This run uses the IHP SG13G2 PDK with a modified .lib file. The gates' delay, capacitance and power values were changed, so the results differ from those of the original IHP SG13G2. The other PDK files (.lef, .gds, wire RC) are unchanged.

[config.mk]
export PLATFORM = ihp-sg13g2
export DESIGN_NAME = exec_unit
export DESIGN_NICKNAME = d
export VERILOG_FILES = /design/src/rtl/exec_pkg.sv /design/src/rtl/exec_mul_iter.sv /design/src/rtl/exec_unit.sv
export SDC_FILE = /design/constraint.sdc
export NUM_CORES = 1
export LEC_CHECK = 0
export ABC_AREA = 0
export BUFFER_PORTS_ARGS = -buffer_cell sg13g2_buf_2
export CORE_MARGIN = 20
export CORE_UTILIZATION = 50
export DETAILED_ROUTE_END_ITERATION = 7
export LIB_FILES = /design/modified/sg13g2_stdcell_typ_1p20V_25C.lib
export PLACE_DENSITY = 0.7
export SYNTH_ARGS = -nofsm -noshare
export SYNTH_HDL_FRONTEND = slang
export SYNTH_SLANG_ARGS = --single-unit
[constraint.sdc]
create_clock -name clk -period 5.5 [get_ports clk]
set_input_delay 0.825 -clock clk [delete_from_list [all_inputs] [get_ports clk]]
set_output_delay 0.825 -clock clk [all_outputs]
set_load 0.05 [all_outputs]
[src/rtl/exec_pkg.sv]
// Shared types and constants for the execute stage: op codes, FSM states and
// the iteration count of the shift-add multiplier.
package exec_pkg;

  typedef enum logic [2:0] {
    OP_ADD = 3'd0,
    OP_SUB = 3'd1,
    OP_AND = 3'd2,
    OP_OR  = 3'd3,
    OP_XOR = 3'd4,
    OP_SLL = 3'd5,
    OP_SRL = 3'd6,
    OP_MUL = 3'd7
  } op_t;

  typedef enum logic [1:0] {
    IDLE = 2'd0,
    MUL  = 2'd1,
    WB   = 2'd2
  } state_t;

  localparam int MUL_CYCLES = 16;
  localparam int CNT_BITS   = $clog2(MUL_CYCLES);

endpackage

[src/rtl/exec_mul_iter.sv]
// Iterative shift-add multiplier: one partial-product step per clock while
// step is high; done flags the final step and result carries its sum.
module exec_mul_iter
  import exec_pkg::*;
#(
  parameter int WIDTH = 16
) (
  input  logic             clk,
  input  logic             rst,
  input  logic             start,
  input  logic             step,
  input  logic [WIDTH-1:0] opa,
  input  logic [WIDTH-1:0] opb,
  output logic             done,
  output logic [WIDTH-1:0] result
);

  logic [CNT_BITS-1:0] cnt_reg;
  logic [WIDTH-1:0]    acc_reg;
  logic [WIDTH-1:0]    mcand_reg;
  logic [WIDTH-1:0]    mplier_reg;
  logic [WIDTH-1:0]    acc_next;

  assign acc_next = mplier_reg[0] ? (acc_reg + mcand_reg) : acc_reg;
  // result is the accumulator after the current step, so the final sum is
  // available in the same cycle done is raised.
  assign done     = step && (cnt_reg == CNT_BITS'(MUL_CYCLES - 1));
  assign result   = acc_next;

  always_ff @(posedge clk or posedge rst) begin
    if (rst) begin
      cnt_reg    <= '0;
      acc_reg    <= '0;
      mcand_reg  <= '0;
      mplier_reg <= '0;
    end else if (start) begin
      cnt_reg    <= '0;
      acc_reg    <= '0;
      mcand_reg  <= opa;
      mplier_reg <= opb;
    end else if (step) begin
      cnt_reg    <= cnt_reg + 1'b1;
      acc_reg    <= acc_next;
      mcand_reg  <= mcand_reg << 1;
      mplier_reg <= mplier_reg >> 1;
    end
  end

endmodule

[src/rtl/exec_unit.sv]
// Execute stage feeding the register-file write port: single-cycle ALU ops and
// a 16-cycle iterative multiply that back-pressures the issuer.
module exec_unit
  import exec_pkg::*;
#(
  parameter int WIDTH     = 16,
  parameter int NREG_BITS = 3
) (
  input  logic                 clk,
  input  logic                 rst,
  input  logic                 in_valid,
  output logic                 in_ready,
  input  logic [2:0]           op,
  input  logic [NREG_BITS-1:0] rd,
  input  logic [WIDTH-1:0]     opa,
  input  logic [WIDTH-1:0]     opb,
  output logic                 wb_en,
  output logic [NREG_BITS-1:0] wb_reg,
  output logic [WIDTH-1:0]     wb_data,
  output logic                 busy
);

  state_t               state_reg, state_next;
  logic                 wb_en_reg, wb_en_next;
  logic [NREG_BITS-1:0] wb_idx_reg, wb_idx_next;
  logic [WIDTH-1:0]     wb_data_reg, wb_data_next;
  // Destination of the multiply in flight, kept apart so wb_reg holds meanwhile.
  logic [NREG_BITS-1:0] mul_rd_reg, mul_rd_next;

  op_t              op_sel;
  logic             accept;
  logic             mul_start;
  logic             mul_step;
  logic             mul_done;
  logic [WIDTH-1:0] mul_result;
  logic [WIDTH-1:0] alu_result;
  logic [3:0]       shamt;

  assign op_sel   = op_t'(op);
  assign in_ready = (state_reg != MUL);
  assign busy     = (state_reg == MUL);
  assign accept   = in_valid && in_ready;
  assign mul_step = (state_reg == MUL);
  assign shamt    = opb[3:0];

  assign wb_en   = wb_en_reg;
  assign wb_reg  = wb_idx_reg;
  assign wb_data = wb_data_reg;

  exec_mul_iter #(
    .WIDTH(WIDTH)
  ) u_mul (
    .clk    (clk),
    .rst    (rst),
    .start  (mul_start),
    .step   (mul_step),
    .opa    (opa),
    .opb    (opb),
    .done   (mul_done),
    .result (mul_result)
  );

  always_comb begin
    alu_result = '0;
    case (op_sel)
      OP_ADD:  alu_result = opa + opb;
      OP_SUB:  alu_result = opa - opb;
      OP_AND:  alu_result = opa & opb;
      OP_OR:   alu_result = opa | opb;
      OP_XOR:  alu_result = opa ^ opb;
      OP_SLL:  alu_result = opa << shamt;
      OP_SRL:  alu_result = opa >> shamt;
      default: alu_result = '0;
    endcase
  end

  always_comb begin
    state_next   = state_reg;
    wb_en_next   = 1'b0;
    wb_idx_next  = wb_idx_reg;
    wb_data_next = wb_data_reg;
    mul_rd_next  = mul_rd_reg;
    mul_start    = 1'b0;
    case (state_reg)
      MUL: begin
        if (mul_done) begin
          state_next   = WB;
          wb_en_next   = 1'b1;
          wb_idx_next  = mul_rd_reg;
          wb_data_next = mul_result;
        end
      end
      default: begin
        if (accept) begin
          if (op_sel == OP_MUL) begin
            state_next  = MUL;
            mul_start   = 1'b1;
            mul_rd_next = rd;
          end else begin
            state_next   = WB;
            wb_en_next   = 1'b1;
            wb_idx_next  = rd;
            wb_data_next = alu_result;
          end
        end else begin
          state_next = IDLE;
        end
      end
    endcase
  end

  always_ff @(posedge clk or posedge rst) begin
    if (rst) begin
      state_reg   <= IDLE;
      wb_en_reg   <= 1'b0;
      wb_idx_reg  <= '0;
      wb_data_reg <= '0;
      mul_rd_reg  <= '0;
    end else begin
      state_reg   <= state_next;
      wb_en_reg   <= wb_en_next;
      wb_idx_reg  <= wb_idx_next;
      wb_data_reg <= wb_data_next;
      mul_rd_reg  <= mul_rd_next;
    end
  end

endmodule

[ihp-sg13g2_excerpts/config.mk]
# Some lines of ihp-sg13g2/config.mk
# The design's config.mk overrides what is set with ?=.
export DONT_USE_CELLS += \
sg13g2_lgcp_1 \
sg13g2_sighold \
sg13g2_slgcp_1 \
sg13g2_dfrbp_2
export IO_PLACER_V ?= Metal2
export IO_PLACER_H ?= Metal3
export CORE_MARGIN ?= 17.5
export PLACE_DENSITY ?= 0.65
export MIN_ROUTING_LAYER    ?= Metal2
export MAX_ROUTING_LAYER    ?= Metal5
[ihp-sg13g2_excerpts/tech.lef]
# Some lines of ihp-sg13g2/lef/sg13g2_tech.lef
LAYER Metal1
  TYPE ROUTING ;
  DIRECTION HORIZONTAL ;
  PITCH 0.42 ;
  WIDTH 0.16 ;
END Metal1
LAYER Metal2
  TYPE ROUTING ;
  DIRECTION VERTICAL ;
  PITCH 0.48 ;
  WIDTH 0.20 ;
END Metal2
LAYER Metal3
  TYPE ROUTING ;
  DIRECTION HORIZONTAL ;
  PITCH 0.42 ;
  WIDTH 0.20 ;
END Metal3
LAYER Metal4
  TYPE ROUTING ;
  DIRECTION VERTICAL ;
  PITCH 0.48 ;
  WIDTH 0.20 ;
END Metal4
LAYER Metal5
  TYPE ROUTING ;
  DIRECTION HORIZONTAL ;
  PITCH 0.42 ;
  WIDTH 0.20 ;
END Metal5
# Some lines of ihp-sg13g2/lef/sg13g2_stdcell.lef
SITE CoreSite
  CLASS CORE ;
  SIZE 0.48 BY 3.78 ;
END CoreSite
[ihp-sg13g2_excerpts/setRC.tcl]
# Some lines of ihp-sg13g2/setRC.tcl
# kohm/um and pF/um, for estimates until the routed wires are extracted.
set_layer_rc -layer Metal2 -resistance 2.53519E-03 -capacitance 1.69121E-04
set_layer_rc -layer Metal3 -resistance 1.54329E-03 -capacitance 1.82832E-04
set_layer_rc -layer Metal4 -resistance 6.31424E-04 -capacitance 1.66454E-04
set_layer_rc -layer Metal5 -resistance 6.84051E-04 -capacitance 8.57431E-05
set_wire_rc -signal -resistance 2.07259E-03 -capacitance 1.73072E-04
set_wire_rc -clock -resistance 2.48603E-03 -capacitance 1.44812E-04
[ihp-sg13g2_excerpts/modified/cells.lib]
/* modified .lib (not the original values) */
/* Excerpt of the modified library that the flow read. It holds, for a selection of cell families,
   the type with the most instances after synthesis. It also covers part of the worst setup path
   after synthesis. Delay tables are given for some arcs of that path, cut to the rows and columns
   near its slews and loads. Where several tables fit an arc's edges, the slowest sets its delay;
   tables that set no delay on this path are left out. Further tables are examples, with their first
   few index points only. Other cells, attributes and tables are omitted. */
/* /design/modified/sg13g2_stdcell_typ_1p20V_25C.lib (modified) */
library (sg13g2_stdcell_typ_1p20V_25C) {
  delay_model : table_lookup;
  capacitive_load_unit (1,pf);
  leakage_power_unit : "1pW";
  time_unit : "1ns";
  voltage_unit : "1V";
  nom_voltage : 1.2;
  power_lut_template (POWER_7x7ds1) {
    variable_1 : input_transition_time;
    variable_2 : total_output_net_capacitance;
  }
  lu_table_template (TIMING_DELAY_7x7ds1) {
    variable_1 : input_net_transition;
    variable_2 : total_output_net_capacitance;
  }
  power_lut_template (passive_POWER_7x1ds1) {
    variable_1 : input_transition_time;
  }
  cell (sg13g2_a21oi_1) {
    area : 9.072;
    cell_leakage_power : 143.096;
    pin (Y) {
      direction : "output";
      function : "!((A1*A2)+B1)";
    }
    pin (A1) {
      direction : "input";
      capacitance : 0.0020796;
    }
    pin (A2) {
      direction : "input";
      capacitance : 0.00210415;
    }
    pin (B1) {
      direction : "input";
      capacitance : 0.00198602;
    }
  }
  cell (sg13g2_a221oi_1) {
    area : 14.5152;
    pin (Y) {
      direction : "output";
      function : "!((A1*A2)+(B1*B2)+C1)";
      timing () {
        related_pin : "A2";
        timing_sense : negative_unate;
        timing_type : combinational;
        when : "(A1 * B1 * !B2 * !C1)";
        cell_rise (TIMING_DELAY_7x7ds1) {
          index_1 ("0.0186, 0.0966");
          index_2 ("0.001, 0.0234");
          values ( \
            "0.119807, 0.321462", \
            "0.150377, 0.353301" \
          );
        }
      }
    }
    pin (A1) {
      direction : "input";
      capacitance : 0.00204692;
    }
    pin (A2) {
      direction : "input";
      capacitance : 0.0020717;
    }
    pin (B1) {
      direction : "input";
      capacitance : 0.00201793;
    }
    pin (B2) {
      direction : "input";
      capacitance : 0.00208421;
    }
    pin (C1) {
      direction : "input";
      capacitance : 0.00197057;
    }
  }
  cell (sg13g2_and2_1) {
    area : 9.072;
    cell_leakage_power : 191.278;
    pin (X) {
      direction : "output";
      function : "(A*B)";
    }
    pin (A) {
      direction : "input";
      capacitance : 0.00205947;
    }
    pin (B) {
      direction : "input";
      capacitance : 0.00205426;
    }
  }
  cell (sg13g2_and4_1) {
    area : 14.5152;
    pin (X) {
      direction : "output";
      function : "(A*B*C*D)";
      timing () {
        related_pin : "C";
        timing_sense : positive_unate;
        timing_type : combinational;
        cell_fall (TIMING_DELAY_7x7ds1) {
          index_1 ("0.0186, 0.0966");
          index_2 ("0.001, 0.0234");
          values ( \
            "0.0773662, 0.139495", \
            "0.118424, 0.181369" \
          );
        }
      }
    }
    pin (A) {
      direction : "input";
      capacitance : 0.00191951;
    }
    pin (B) {
      direction : "input";
      capacitance : 0.00202159;
    }
    pin (C) {
      direction : "input";
      capacitance : 0.00201786;
    }
    pin (D) {
      direction : "input";
      capacitance : 0.00202431;
    }
  }
  cell (sg13g2_buf_1) {
    area : 7.2576;
    cell_leakage_power : 110.317;
    pin (X) {
      direction : "output";
      function : "A";
      internal_power () {
        related_pin : "A";
        rise_power (POWER_7x7ds1) {
          index_1 ("0.0186, 0.0966");
          index_2 ("0.001, 0.0234, 0.039");
          values ( \
            "0.00611443, 0.00655313, 0.00654186", \
            "0.00582406, 0.00618365, 0.00626582" \
          );
        }
      }
    }
    pin (A) {
      direction : "input";
      capacitance : 0.00149384;
    }
  }
  cell (sg13g2_buf_16) {
    area : 45.36;
    pin (X) {
      direction : "output";
      function : "A";
      timing () {
        related_pin : "A";
        timing_sense : positive_unate;
        timing_type : combinational;
        cell_fall (TIMING_DELAY_7x7ds1) {
          index_1 ("0.0186, 0.0966, 0.174");
          index_2 ("0.001, 0.3744");
          values ( \
            "0.066279, 0.136038", \
            "0.105165, 0.176282", \
            "0.130983, 0.204245" \
          );
        }
      }
    }
    pin (A) {
      direction : "input";
      capacitance : 0.0112529;
    }
  }
  cell (sg13g2_dfrbpq_1) {
    area : 48.9888;
    cell_leakage_power : 510.516;
    pin (Q) {
      direction : "output";
      function : "IQ";
      timing () {
        related_pin : "CLK";
        timing_sense : non_unate;
        timing_type : rising_edge;
        cell_rise (TIMING_DELAY_7x7ds1) {
          index_1 ("0.0186, 0.0966, 0.174");
          index_2 ("0.001, 0.0234");
          values ( \
            "0.153186, 0.217125", \
            "0.190005, 0.254508", \
            "0.215161, 0.279545" \
          );
        }
      }
    }
    pin (CLK) {
      direction : "input";
      capacitance : 0.00196647;
      internal_power () {
        rise_power (passive_POWER_7x1ds1) {
          index_1 ("0.0186, 0.0966, 0.174");
          values ( \
            "0.00916884, 0.00884821, 0.00887013" \
          );
        }
      }
    }
    pin (D) {
      direction : "input";
      capacitance : 0.00100793;
    }
    pin (RESET_B) {
      direction : "input";
      capacitance : 0.00361153;
    }
    ff (IQ,IQN) {
      clear : "RESET_B'";
      clocked_on : "CLK";
      next_state : "D";
    }
  }
  cell (sg13g2_inv_1) {
    area : 5.4432;
    cell_leakage_power : 93.8748;
    pin (Y) {
      direction : "output";
      function : "!(A)";
      timing () {
        related_pin : "A";
        timing_sense : negative_unate;
        timing_type : combinational;
        cell_rise (TIMING_DELAY_7x7ds1) {
          index_1 ("0.0186, 0.0966");
          index_2 ("0.001, 0.0234");
          values ( \
            "0.0199478, 0.08235", \
            "0.0386384, 0.123558" \
          );
        }
      }
    }
    pin (A) {
      direction : "input";
      capacitance : 0.00223661;
    }
  }
  cell (sg13g2_mux2_1) {
    area : 18.144;
    cell_leakage_power : 458.191;
    pin (X) {
      direction : "output";
      function : "(!S*A0)+(S*A1)";
      timing () {
        related_pin : "S";
        timing_sense : negative_unate;
        timing_type : combinational;
        when : "(A0 * !A1)";
        cell_fall (TIMING_DELAY_7x7ds1) {
          index_1 ("0.0966, 0.174, 0.3294");
          index_2 ("0.001, 0.0234");
          values ( \
            "0.239069, 0.330816", \
            "0.26864, 0.360223", \
            "0.311057, 0.402771" \
          );
        }
      }
    }
    pin (A0) {
      direction : "input";
      capacitance : 0.0020298;
    }
    pin (A1) {
      direction : "input";
      capacitance : 0.00210577;
    }
    pin (S) {
      direction : "input";
      capacitance : 0.00368673;
    }
  }
  cell (sg13g2_nand2_1) {
    area : 7.2576;
    cell_leakage_power : 106.432;
    pin (Y) {
      direction : "output";
      function : "!(A*B)";
    }
    pin (A) {
      direction : "input";
      capacitance : 0.00230874;
    }
    pin (B) {
      direction : "input";
      capacitance : 0.0023825;
    }
  }
  cell (sg13g2_nand4_1) {
    area : 10.8864;
    pin (Y) {
      direction : "output";
      function : "!(A*B*C*D)";
      timing () {
        related_pin : "B";
        timing_sense : negative_unate;
        timing_type : combinational;
        cell_fall (TIMING_DELAY_7x7ds1) {
          index_1 ("0.0186, 0.0966");
          index_2 ("0.001, 0.0234, 0.039");
          values ( \
            "0.0811944, 0.284086, 0.423546", \
            "0.110699, 0.320596, 0.460741" \
          );
        }
      }
    }
    pin (A) {
      direction : "input";
      capacitance : 0.00229682;
    }
    pin (B) {
      direction : "input";
      capacitance : 0.00240827;
    }
    pin (C) {
      direction : "input";
      capacitance : 0.00242326;
    }
    pin (D) {
      direction : "input";
      capacitance : 0.00239947;
    }
  }
  cell (sg13g2_nor2_1) {
    area : 7.2576;
    cell_leakage_power : 153.408;
    pin (Y) {
      direction : "output";
      function : "!(A+B)";
    }
    pin (A) {
      direction : "input";
      capacitance : 0.00297987;
    }
    pin (B) {
      direction : "input";
      capacitance : 0.00286068;
    }
  }
  cell (sg13g2_nor3_1) {
    area : 9.072;
    pin (Y) {
      direction : "output";
      function : "!(A+B+C)";
      timing () {
        related_pin : "B";
        timing_sense : negative_unate;
        timing_type : combinational;
        cell_rise (TIMING_DELAY_7x7ds1) {
          index_1 ("0.0186, 0.0966");
          index_2 ("0.001, 0.0234");
          values ( \
            "0.0884477, 0.335005", \
            "0.119639, 0.370629" \
          );
        }
      }
    }
    pin (A) {
      direction : "input";
      capacitance : 0.00295076;
    }
    pin (B) {
      direction : "input";
      capacitance : 0.00296181;
    }
    pin (C) {
      direction : "input";
      capacitance : 0.00284078;
    }
  }
  cell (sg13g2_o21ai_1) {
    area : 9.072;
    cell_leakage_power : 145.636;
    pin (Y) {
      direction : "output";
      function : "!((A1+A2)*B1)";
      timing () {
        related_pin : "A1";
        timing_sense : negative_unate;
        timing_type : combinational;
        cell_rise (TIMING_DELAY_7x7ds1) {
          index_1 ("0.0186, 0.0966");
          index_2 ("0.001, 0.0234");
          values ( \
            "0.0935781, 0.313078", \
            "0.133488, 0.358445" \
          );
        }
      }
      internal_power () {
        related_pin : "B1";
        rise_power (POWER_7x7ds1) {
          index_1 ("0.0186, 0.0966, 0.174");
          index_2 ("0.001, 0.0234");
          values ( \
            "0.00131187, 0.00170969", \
            "0.00119306, 0.00152686", \
            "0.00130792, 0.0014148" \
          );
        }
      }
    }
    pin (A1) {
      direction : "input";
      capacitance : 0.00249495;
    }
    pin (A2) {
      direction : "input";
      capacitance : 0.00247204;
    }
    pin (B1) {
      direction : "input";
      capacitance : 0.00237513;
    }
  }
  cell (sg13g2_or2_1) {
    area : 9.072;
    cell_leakage_power : 210.258;
    pin (X) {
      direction : "output";
      function : "(A+B)";
    }
    pin (A) {
      direction : "input";
      capacitance : 0.00204906;
    }
    pin (B) {
      direction : "input";
      capacitance : 0.00190661;
    }
  }
  cell (sg13g2_or3_1) {
    area : 12.7008;
    pin (X) {
      direction : "output";
      function : "(A+B+C)";
      timing () {
        related_pin : "A";
        timing_sense : positive_unate;
        timing_type : combinational;
        cell_rise (TIMING_DELAY_7x7ds1) {
          index_1 ("0.0186, 0.0966, 0.174");
          index_2 ("0.001, 0.0234");
          values ( \
            "0.0729487, 0.149383", \
            "0.119149, 0.196029", \
            "0.15056, 0.228674" \
          );
        }
      }
    }
    pin (A) {
      direction : "input";
      capacitance : 0.00215321;
    }
    pin (B) {
      direction : "input";
      capacitance : 0.00209793;
    }
    pin (C) {
      direction : "input";
      capacitance : 0.00199456;
    }
  }
  cell (sg13g2_xnor2_1) {
    area : 14.5152;
    cell_leakage_power : 358.371;
    pin (Y) {
      direction : "output";
      function : "!(A^B)";
      timing () {
        related_pin : "A";
        timing_sense : non_unate;
        timing_type : combinational;
        cell_rise (TIMING_DELAY_7x7ds1) {
          index_1 ("0.0186, 0.0966, 0.174");
          index_2 ("0.001, 0.0234, 0.039");
          values ( \
            "0.0739787, 0.253524, 0.375832", \
            "0.111435, 0.297273, 0.420075", \
            "0.134704, 0.335059, 0.458922" \
          );
        }
      }
    }
    pin (A) {
      direction : "input";
      capacitance : 0.00365416;
    }
    pin (B) {
      direction : "input";
      capacitance : 0.0033074;
    }
  }
}
# results with the modified .lib
* After elaboration in Yosys (flattened, before gate mapping) *
Cells that the tools add are included.

word-level totals
  bits in registers = 77
  bits in latches = 0
  RAM bits = 0
  bits in read-only memories = 0
  memories = 0

cells by class
  $add $sub $neg = 4
  multiply operators = 0
  divide/modulo/power cells = 0
  magnitude comparators = 0
  equality and inequality tests = 12
  shift-type cells = 2
  muxes and demuxes = 29
  bitwise operators = 4
  reduce and logical (&&, ||, !) cells = 7

operators with widths
  operator                                                                  number
  16-bit two-way mux                                                        11
  16-bit one-hot mux with 7 select lines                                    1
  16-bit adder                                                              2
  16-bit bitwise AND                                                        1
  16-bit bitwise OR                                                         1
  16-bit by 4-bit << shifter with 16-bit output                             1
  16-bit by 4-bit right shift with 16-bit output                            1
  16-bit subtractor                                                         1
  16-bit bitwise XOR                                                        1
  3-bit equality test (second input constant)                               4
  3-bit two-way mux                                                         4
  2-bit two-way mux                                                         4
  4-bit two-way mux                                                         2
  1-bit two-way mux                                                         7
  3-bit by 2-bit equality test with 1-bit output (second input constant)    2
  3-bit AND reduction                                                       2
  4-bit by 1-bit adder with 4-bit output (second input constant)            1
  4-bit equality test (second input constant)                               1
  2-bit by 1-bit inequality test with 1-bit output (second input constant)  2
  2-bit nonzero test                                                        2
  3-bit by 1-bit equality test with 1-bit output (second input constant)    1
  3-bit logical NOT                                                         1
  2-bit by 1-bit equality test with 1-bit output (second input constant)    1
  1-bit logical AND                                                         2
  other kinds (2)                                                           2

* Logic depth before layout (Yosys ltp) *
  depth in word-level cells = 5
  gate-level depth with buffers = 16
  mapped depth without buffers = 11

* Hierarchy *
A second synthesis with hierarchy kept.

second synthesis, totals
  cell total of the unflattened synthesis = 1233
  area total of the unflattened synthesis = 15131.1 um^2

by module, submodules not included
  module         instances  cells each  area each (um^2)  sequential area each (um^2)
  exec_unit      1          752         8361.6            1224.7
  exec_mul_iter  1          481         6769.5            2547.4

* Worst setup path after synthesis *
OpenSTA, ideal clock, no wires.

  path type = input to register
  start = input port opb[3]
  end = register wb_data_reg[15], in the netlist wb_data[15]
  setup time = 0.134 ns
  arrival time = 2.774 ns
  data required time = 5.366 ns
  slack = 2.592 ns
  stages = 15
  buffers on the path = 4
  path through = buf_16 or4_1 buf_1 nor4_2 or3_1 a221oi_1 a221oi_1 buf_4 or4_1 buf_4 nand4_1 and4_1 nor3_1 mux2_1 a221oi_1

between the ends
  word-level cells in the longest chain between the ends = 5
  elaborated cells between the ends (all ways) = 8
  those cells by class = add/sub: 2; shift: 2; mux: 4

ends and longest elaborated chain
  item                                        line              text
  start: declaration                          exec_unit.sv:16   input logic [WIDTH-1:0] opb,
  16-bit subtractor (tied with other cells)   exec_unit.sv:67   OP_SUB: alu_result = opa - opb;
  16-bit one-hot mux with 7 select lines (*)  exec_unit.sv:65   case (op_sel)
  16-bit two-way mux (*)                      exec_unit.sv:95   if (op_sel == OP_MUL) begin
  16-bit two-way mux (*)                      exec_unit.sv:94   if (accept) begin
  16-bit two-way mux (*)                      exec_unit.sv:84   case (state_reg)
  end signal: assignment                      exec_unit.sv:123  wb_data_reg <= wb_data_next;
  end: declaration                            exec_unit.sv:26   logic [WIDTH-1:0] wb_data_reg, wb_data_next;

Mark *: on every way between the ends. The rest lies on a longest branch, timed or not. The select of a mux whose other input is x is not followed.
A chain may end at the register's enable or synchronous reset.

* Final worst setup path *
  start = input port op[0]
  end = register wb_data_reg[12], in the netlist wb_data[12]

between the ends
  word-level cells in the longest chain between the ends = 5
  elaborated cells between the ends (all ways) = 14
  those cells by class = eq/ne: 8; mux: 4; reduce/logical: 2

ends and longest elaborated chain
  item                                         line             text
  start: declaration                           exec_unit.sv:13  input logic [2:0] op,
  3-bit equality test (tied with other cells)  exec_unit.sv:65
  16-bit one-hot mux with 7 select lines       exec_unit.sv:65
  16-bit two-way mux                           exec_unit.sv:95
  16-bit two-way mux                           exec_unit.sv:94
  16-bit two-way mux                           exec_unit.sv:84

Several ways; a longest one is shown, not always the timed one. The select of a mux whose other input is x is not followed.

* Cells and area after synthesis, for the excerpt's cell types *
instances and area
  library cell      number  area (um^2)
  o21ai_1           133     1206.6
  buf_1             122     885.4
  nand2_1           115     834.6
  nor2_1            112     812.9
  a21oi_1           93      843.7
  dfrbpq_1          77      3772.1
  nor3_1            49      444.5
  inv_1             49      266.7
  a221oi_1          45      653.2
  mux2_1            41      743.9
  xnor2_1           37      537.1
  and2_1            34      308.4
  or2_1             16      145.2
  or3_1             11      139.7
  nand4_1           10      108.9
  buf_16            1       45.4
  and4_1            1       14.5
  other types (14)  196     2287.2
  all cells         1142    14049.9

* Worst setup path after synthesis, arc by arc *
OpenSTA, ideal clock, no wires.

launch
  path type = input to register
  input arrival = 0.8250 ns

arcs
  library cell  timing arc  edge in and out  input transition (ns)  load capacitance (pF)  arc delay (ns)  output arrival (ns)
  buf_16        A -> X      fall -> fall     0.0000                 0.0251                 0.0615          0.8865
  or4_1         A -> X      fall -> fall     0.0211                 0.0015                 0.2136          1.1001
  buf_1         A -> X      fall -> fall     0.0421                 0.0174                 0.1085          1.2085
  nor4_2        C -> Y      fall -> rise     0.0657                 0.0072                 0.1774          1.3859
  or3_1         A -> X      rise -> rise     0.1554                 0.0067                 0.1628          1.5487
  a221oi_1      A2 -> Y     rise -> fall     0.0483                 0.0020                 0.0733          1.6220
  a221oi_1      A2 -> Y     fall -> rise     0.0735                 0.0026                 0.1553          1.7773
  buf_4         A -> X      rise -> rise     0.1036                 0.0122                 0.1307          1.9080
  or4_1         D -> X      rise -> rise     0.0349                 0.0026                 0.0789          1.9869
  buf_4         A -> X      rise -> rise     0.0282                 0.0118                 0.0891          2.0760
  nand4_1       B -> Y      rise -> fall     0.0313                 0.0020                 0.0949          2.1710
  and4_1        C -> X      fall -> fall     0.0749                 0.0030                 0.1125          2.2835
  nor3_1        B -> Y      fall -> rise     0.0259                 0.0037                 0.1214          2.4048
  mux2_1        S -> X      rise -> fall     0.1138                 0.0020                 0.2499          2.6547
  a221oi_1      B2 -> Y     fall -> rise     0.0462                 0.0010                 0.1188          2.7735

at the end point
  arrival time = 2.7735 ns
  data required time = 5.3659 ns
  slack = 2.5924 ns

# results with the modified .lib
==> summary.md <==
| Metric | Value |
|---|---|
| Gate Count Post-Synth | 1142 |
| Hold Crit Class | reg2reg |
| Post-synthesis register bit count | a little under 80 |
| Max-fanout violation count | 1 |
| Synth Warn # | 1 |
| Leak Pwr | 827 nW |
| Resize count post-CTS | 0 |
| Die height | 208 um |
| Headroom to the max-slew limit | 81.2% |
| Post-CTS Setup Bufs | 0 |
| Area growth, synth to finish | 7.09% |
| Critical path required time | between 5000 and 6000 ps |
| Crit path kind | in2reg |
| Worst path max stage delay | 430 ps |
| Ports | 63 |
| Initial antenna violation count | 0 |
| Comb pwr share | 28.2% |
| DIE AREA | roughly 43000 um2 |
| Crit share post-route | 58.3% |
| NetSw | 607 uW |
| Inst Count DP | around 1200 |
| Max FO, Critical Path | 7 |
| Wire per inst | approximately 29 um |
| Vias in the first global route | 7940 |
| Max cap viols | 0 |
| Final cell count without fillers | between 1000 and 1500 |
| Internal Pwr Total | 1.51 mW |
| Initial core utilization | 51.8% |
| RePlAce Congestion | 0.541 |
| Violated checks | fanout limit |
| Layout Nets | 1232 |
| Metal3 wire len | 16200 um |
| Worst-path clk slew | 30 ps |
| GRT Total Usage | 10.6% |
| DR iter-0 viols | between 600 and 700 |
| Netlist cell types | 31 |
| Yosys top cell by area | dfrbpq_1 |
| Reg power frac | between 40% and 50% |
| Residual DRC | 0 |
| CP cell instances | buf_2 > nand2b_1 > nor2_1 > a21oi_1 > a221oi_1 > a221oi_1 > o21ai_1 > a22oi_1 > nor4_2 > nand2_1 > nand4_1 > nand4_1 |
| CP max stage cell | o21ai_1 |
| Clock root buffer | buf_8 |
| CTS H-tree depth | 4 |
| Clock power frac | 28.5% |
| Clock Tree Buf Depth | 2 |
| Synthesized net count | 1183 |
| Die width | 208 um |
| Synth area leaders | dfrbpq_1 (27%), o21ai_1 (8.6%), buf_1 (6.3%) |
| Clk Latency, worst-skew pair | roughly 260 ps |
| Final hold violation count | 0 |
| Fillers | 1628 |
| Clock Sinks | 77 |
| Antenna Nets Post-Route | 0 |
| Post-Syn Area | between 10000 and 15000 um2 |
| Area of the multi-input gates | 8900 um2 |
| Sequential area share after synthesis | 26.8% |
| Largest net degree at the start of global routing | 17 |
| RSZ-0062 raised after global routing | false |
| Yosys top cell area share | a little over a quarter |
| Fin Clk Skew | 2.94 ps |
| CTS buffer count | 17 |
| Critical Path AT | 3340 ps |
| Pwr per Cell Area | 141 nW/um2 |
| Sw Ratio | 28.6% |
| Wire length on Metal2 | 15500 um |
| First-pass GRT wire length | 52300 um |
| Status | finished with violations |
| FMAX | 0.312 GHz |
| DRT Pass-1 Iters | 5 |
| Total negative slack | 0 ps |
| N_taps | 0 |
| Gr ovfl total | 0 |
| Slew @ Worst Pin | 471 ps |
| Diode count | 0 |
| TritonCTS clock tree | done |
| Final Setup Violations | 0 |
| DP HPWL | around 28000 um |
| Routed vias | around 8200 |
| Worst VDD drop | roughly 2500 uV |
| Via-per-instance ratio | 6.90 |
| Crit. End Element | flop |
| Metal4 wire length | 2130 um |
| Cts hold-fix bufs | 0 |
| Fin. max-slew vios | 0 |
| Share of layout cells above drive strength 1 | 7.13% |
| Port bufs | 62 |
| Crit start category | input pin |
| Tmin final | 3200 ps |
| Core ar. | between 20000 and 30000 um2 |
| Average size of a mapped cell | ~12 um2 |
| Post-Route WL | 34000 um |
| Reg area | between 3000 and 4000 um2 |
| Row cnt | between 40 and 50 |
| Post-synth top flop | dfrbpq_1 |
==> layer usage <==
| layer | vias up | share of wire, % | global-route usage [%] |
|---|---|---|---|
| Metal4 | 13 | 6.3 | 0.448 |
| Metal5 | - | 0.39 | 0 |
| Metal1 | 4107 | - | - |
| Metal2 | 3772 | 46 | 24.0 |
| Metal3 | 335 | 48 | 18.5 |
==> area by class of cell <==
cell class	instances	area share, %
multi-input combinational	877	59.2
timing repair buffer	169	8.90
clock inverter	3	0.109
inverter	49	1.77
clock buffer	17	4.98
sequential	77	25.1
==> path summary, 6_finish.rpt <==
| path | startpoint | end | slack, ps | cells after the start |
|---|---|---|---|---|
| max | op[0] | wb_data[12]$_DFFE_PP0P_ | 2300 | 12 |
| min | u_mul.mplier_reg[7]$_DFFE_PP0P_ | u_mul.mplier_reg[6]$_DFFE_PP0P_ | 290 | 2 |
| max reg2reg | u_mul.mcand_reg[0]$_DFFE_PP0P_ | wb_data[14]$_DFFE_PP0P_ | 2930 | 11 |
| min reg2reg | u_mul.mplier_reg[7]$_DFFE_PP0P_ | u_mul.mplier_reg[6]$_DFFE_PP0P_ | 290 | 2 |
| max in group asynchronous | rst | u_mul.mcand_reg[2]$_DFFE_PP0P_ | 3810 | 6 |
| min in group asynchronous | rst | u_mul.mcand_reg[13]$_DFFE_PP0P_ | 860 | 2 |
==> per-stage QoR <==
step	power, mW	setup WS, ps	utilization, %	hold slack (ps)	area, um2
final	2.12	2300	55.4	288	15000
after global routing	2.23	2060	55.4	302	15000
after CTS	2.12	2360	55.4	291	15000
after detailed placement	1.51	2080	52.6	284	14300
after global placement	1.50	2080	52.6	275	14300
after floorplan	1.35	2590	-	268	14100
==> worst max-delay path, delay by kind of cell <==
family	cells	cell delay, ps
AO/OA/AOI/OAI	5	1380
AND/OR/NAND/NOR	6	1030
buffers and inverters	1	90
==> logic make-up (layout without fill, tap and decap cells) <==
| kind of cell | Yosys count | count (layout) | synth area share [%] |
|---|---|---|---|
| mux | 44 | 44 | 6.11 |
| buf+inv | 188 | 238 | 9.79 |
| xor+xnor | 60 | 60 | 6.20 |
| simple gates | 464 | 464 | 28.7 |
| compound gates | 309 | 309 | 22.4 |
| flops | 77 | 77 | 26.8 |
==> power by group through the flow <==
stage          Sequential [mW]  Combinational (mW)  Clock [mW]
2_1_floorplan            0.914               0.437           0
3_3_place_gp             0.920               0.578           0
3_5_place_dp             0.926               0.587           0
4_1_cts                  0.920               0.591       0.613
5_1_grt                  0.938               0.666       0.631
6_report                 0.919               0.597       0.605
==> synth_stat cells (7+ instances only) <==
master,number
buf_1,122
dfrbpq_1,77
o21ai_1,133
xnor2_1,37
nand3_1,52
xor2_1,23
a21oi_1,93
or3_1,11
or2_1,16
mux2_1,41
buf_2,10
a21o_1,17
and2_1,34
nand2_1,115
nand2b_1,7
inv_1,49
nor4_1,13
nor2_1,112
nor3_1,49
a221oi_1,45
a22oi_1,21
nand4_1,10
nor2b_1,23
==> placed cells by master, fill, tap and decap left out, types with 41 or more instances in the layout <==
master    instances
a21oi_1          93
buf_1           107
nor3_1           49
o21ai_1         133
dfrbpq_1         77
inv_1            52
a221oi_1         45
nand2_1         115
buf_2            62
nor2_1          112
nand3_1          52
mux2_1           41
(Power assumes the default switching activity.)
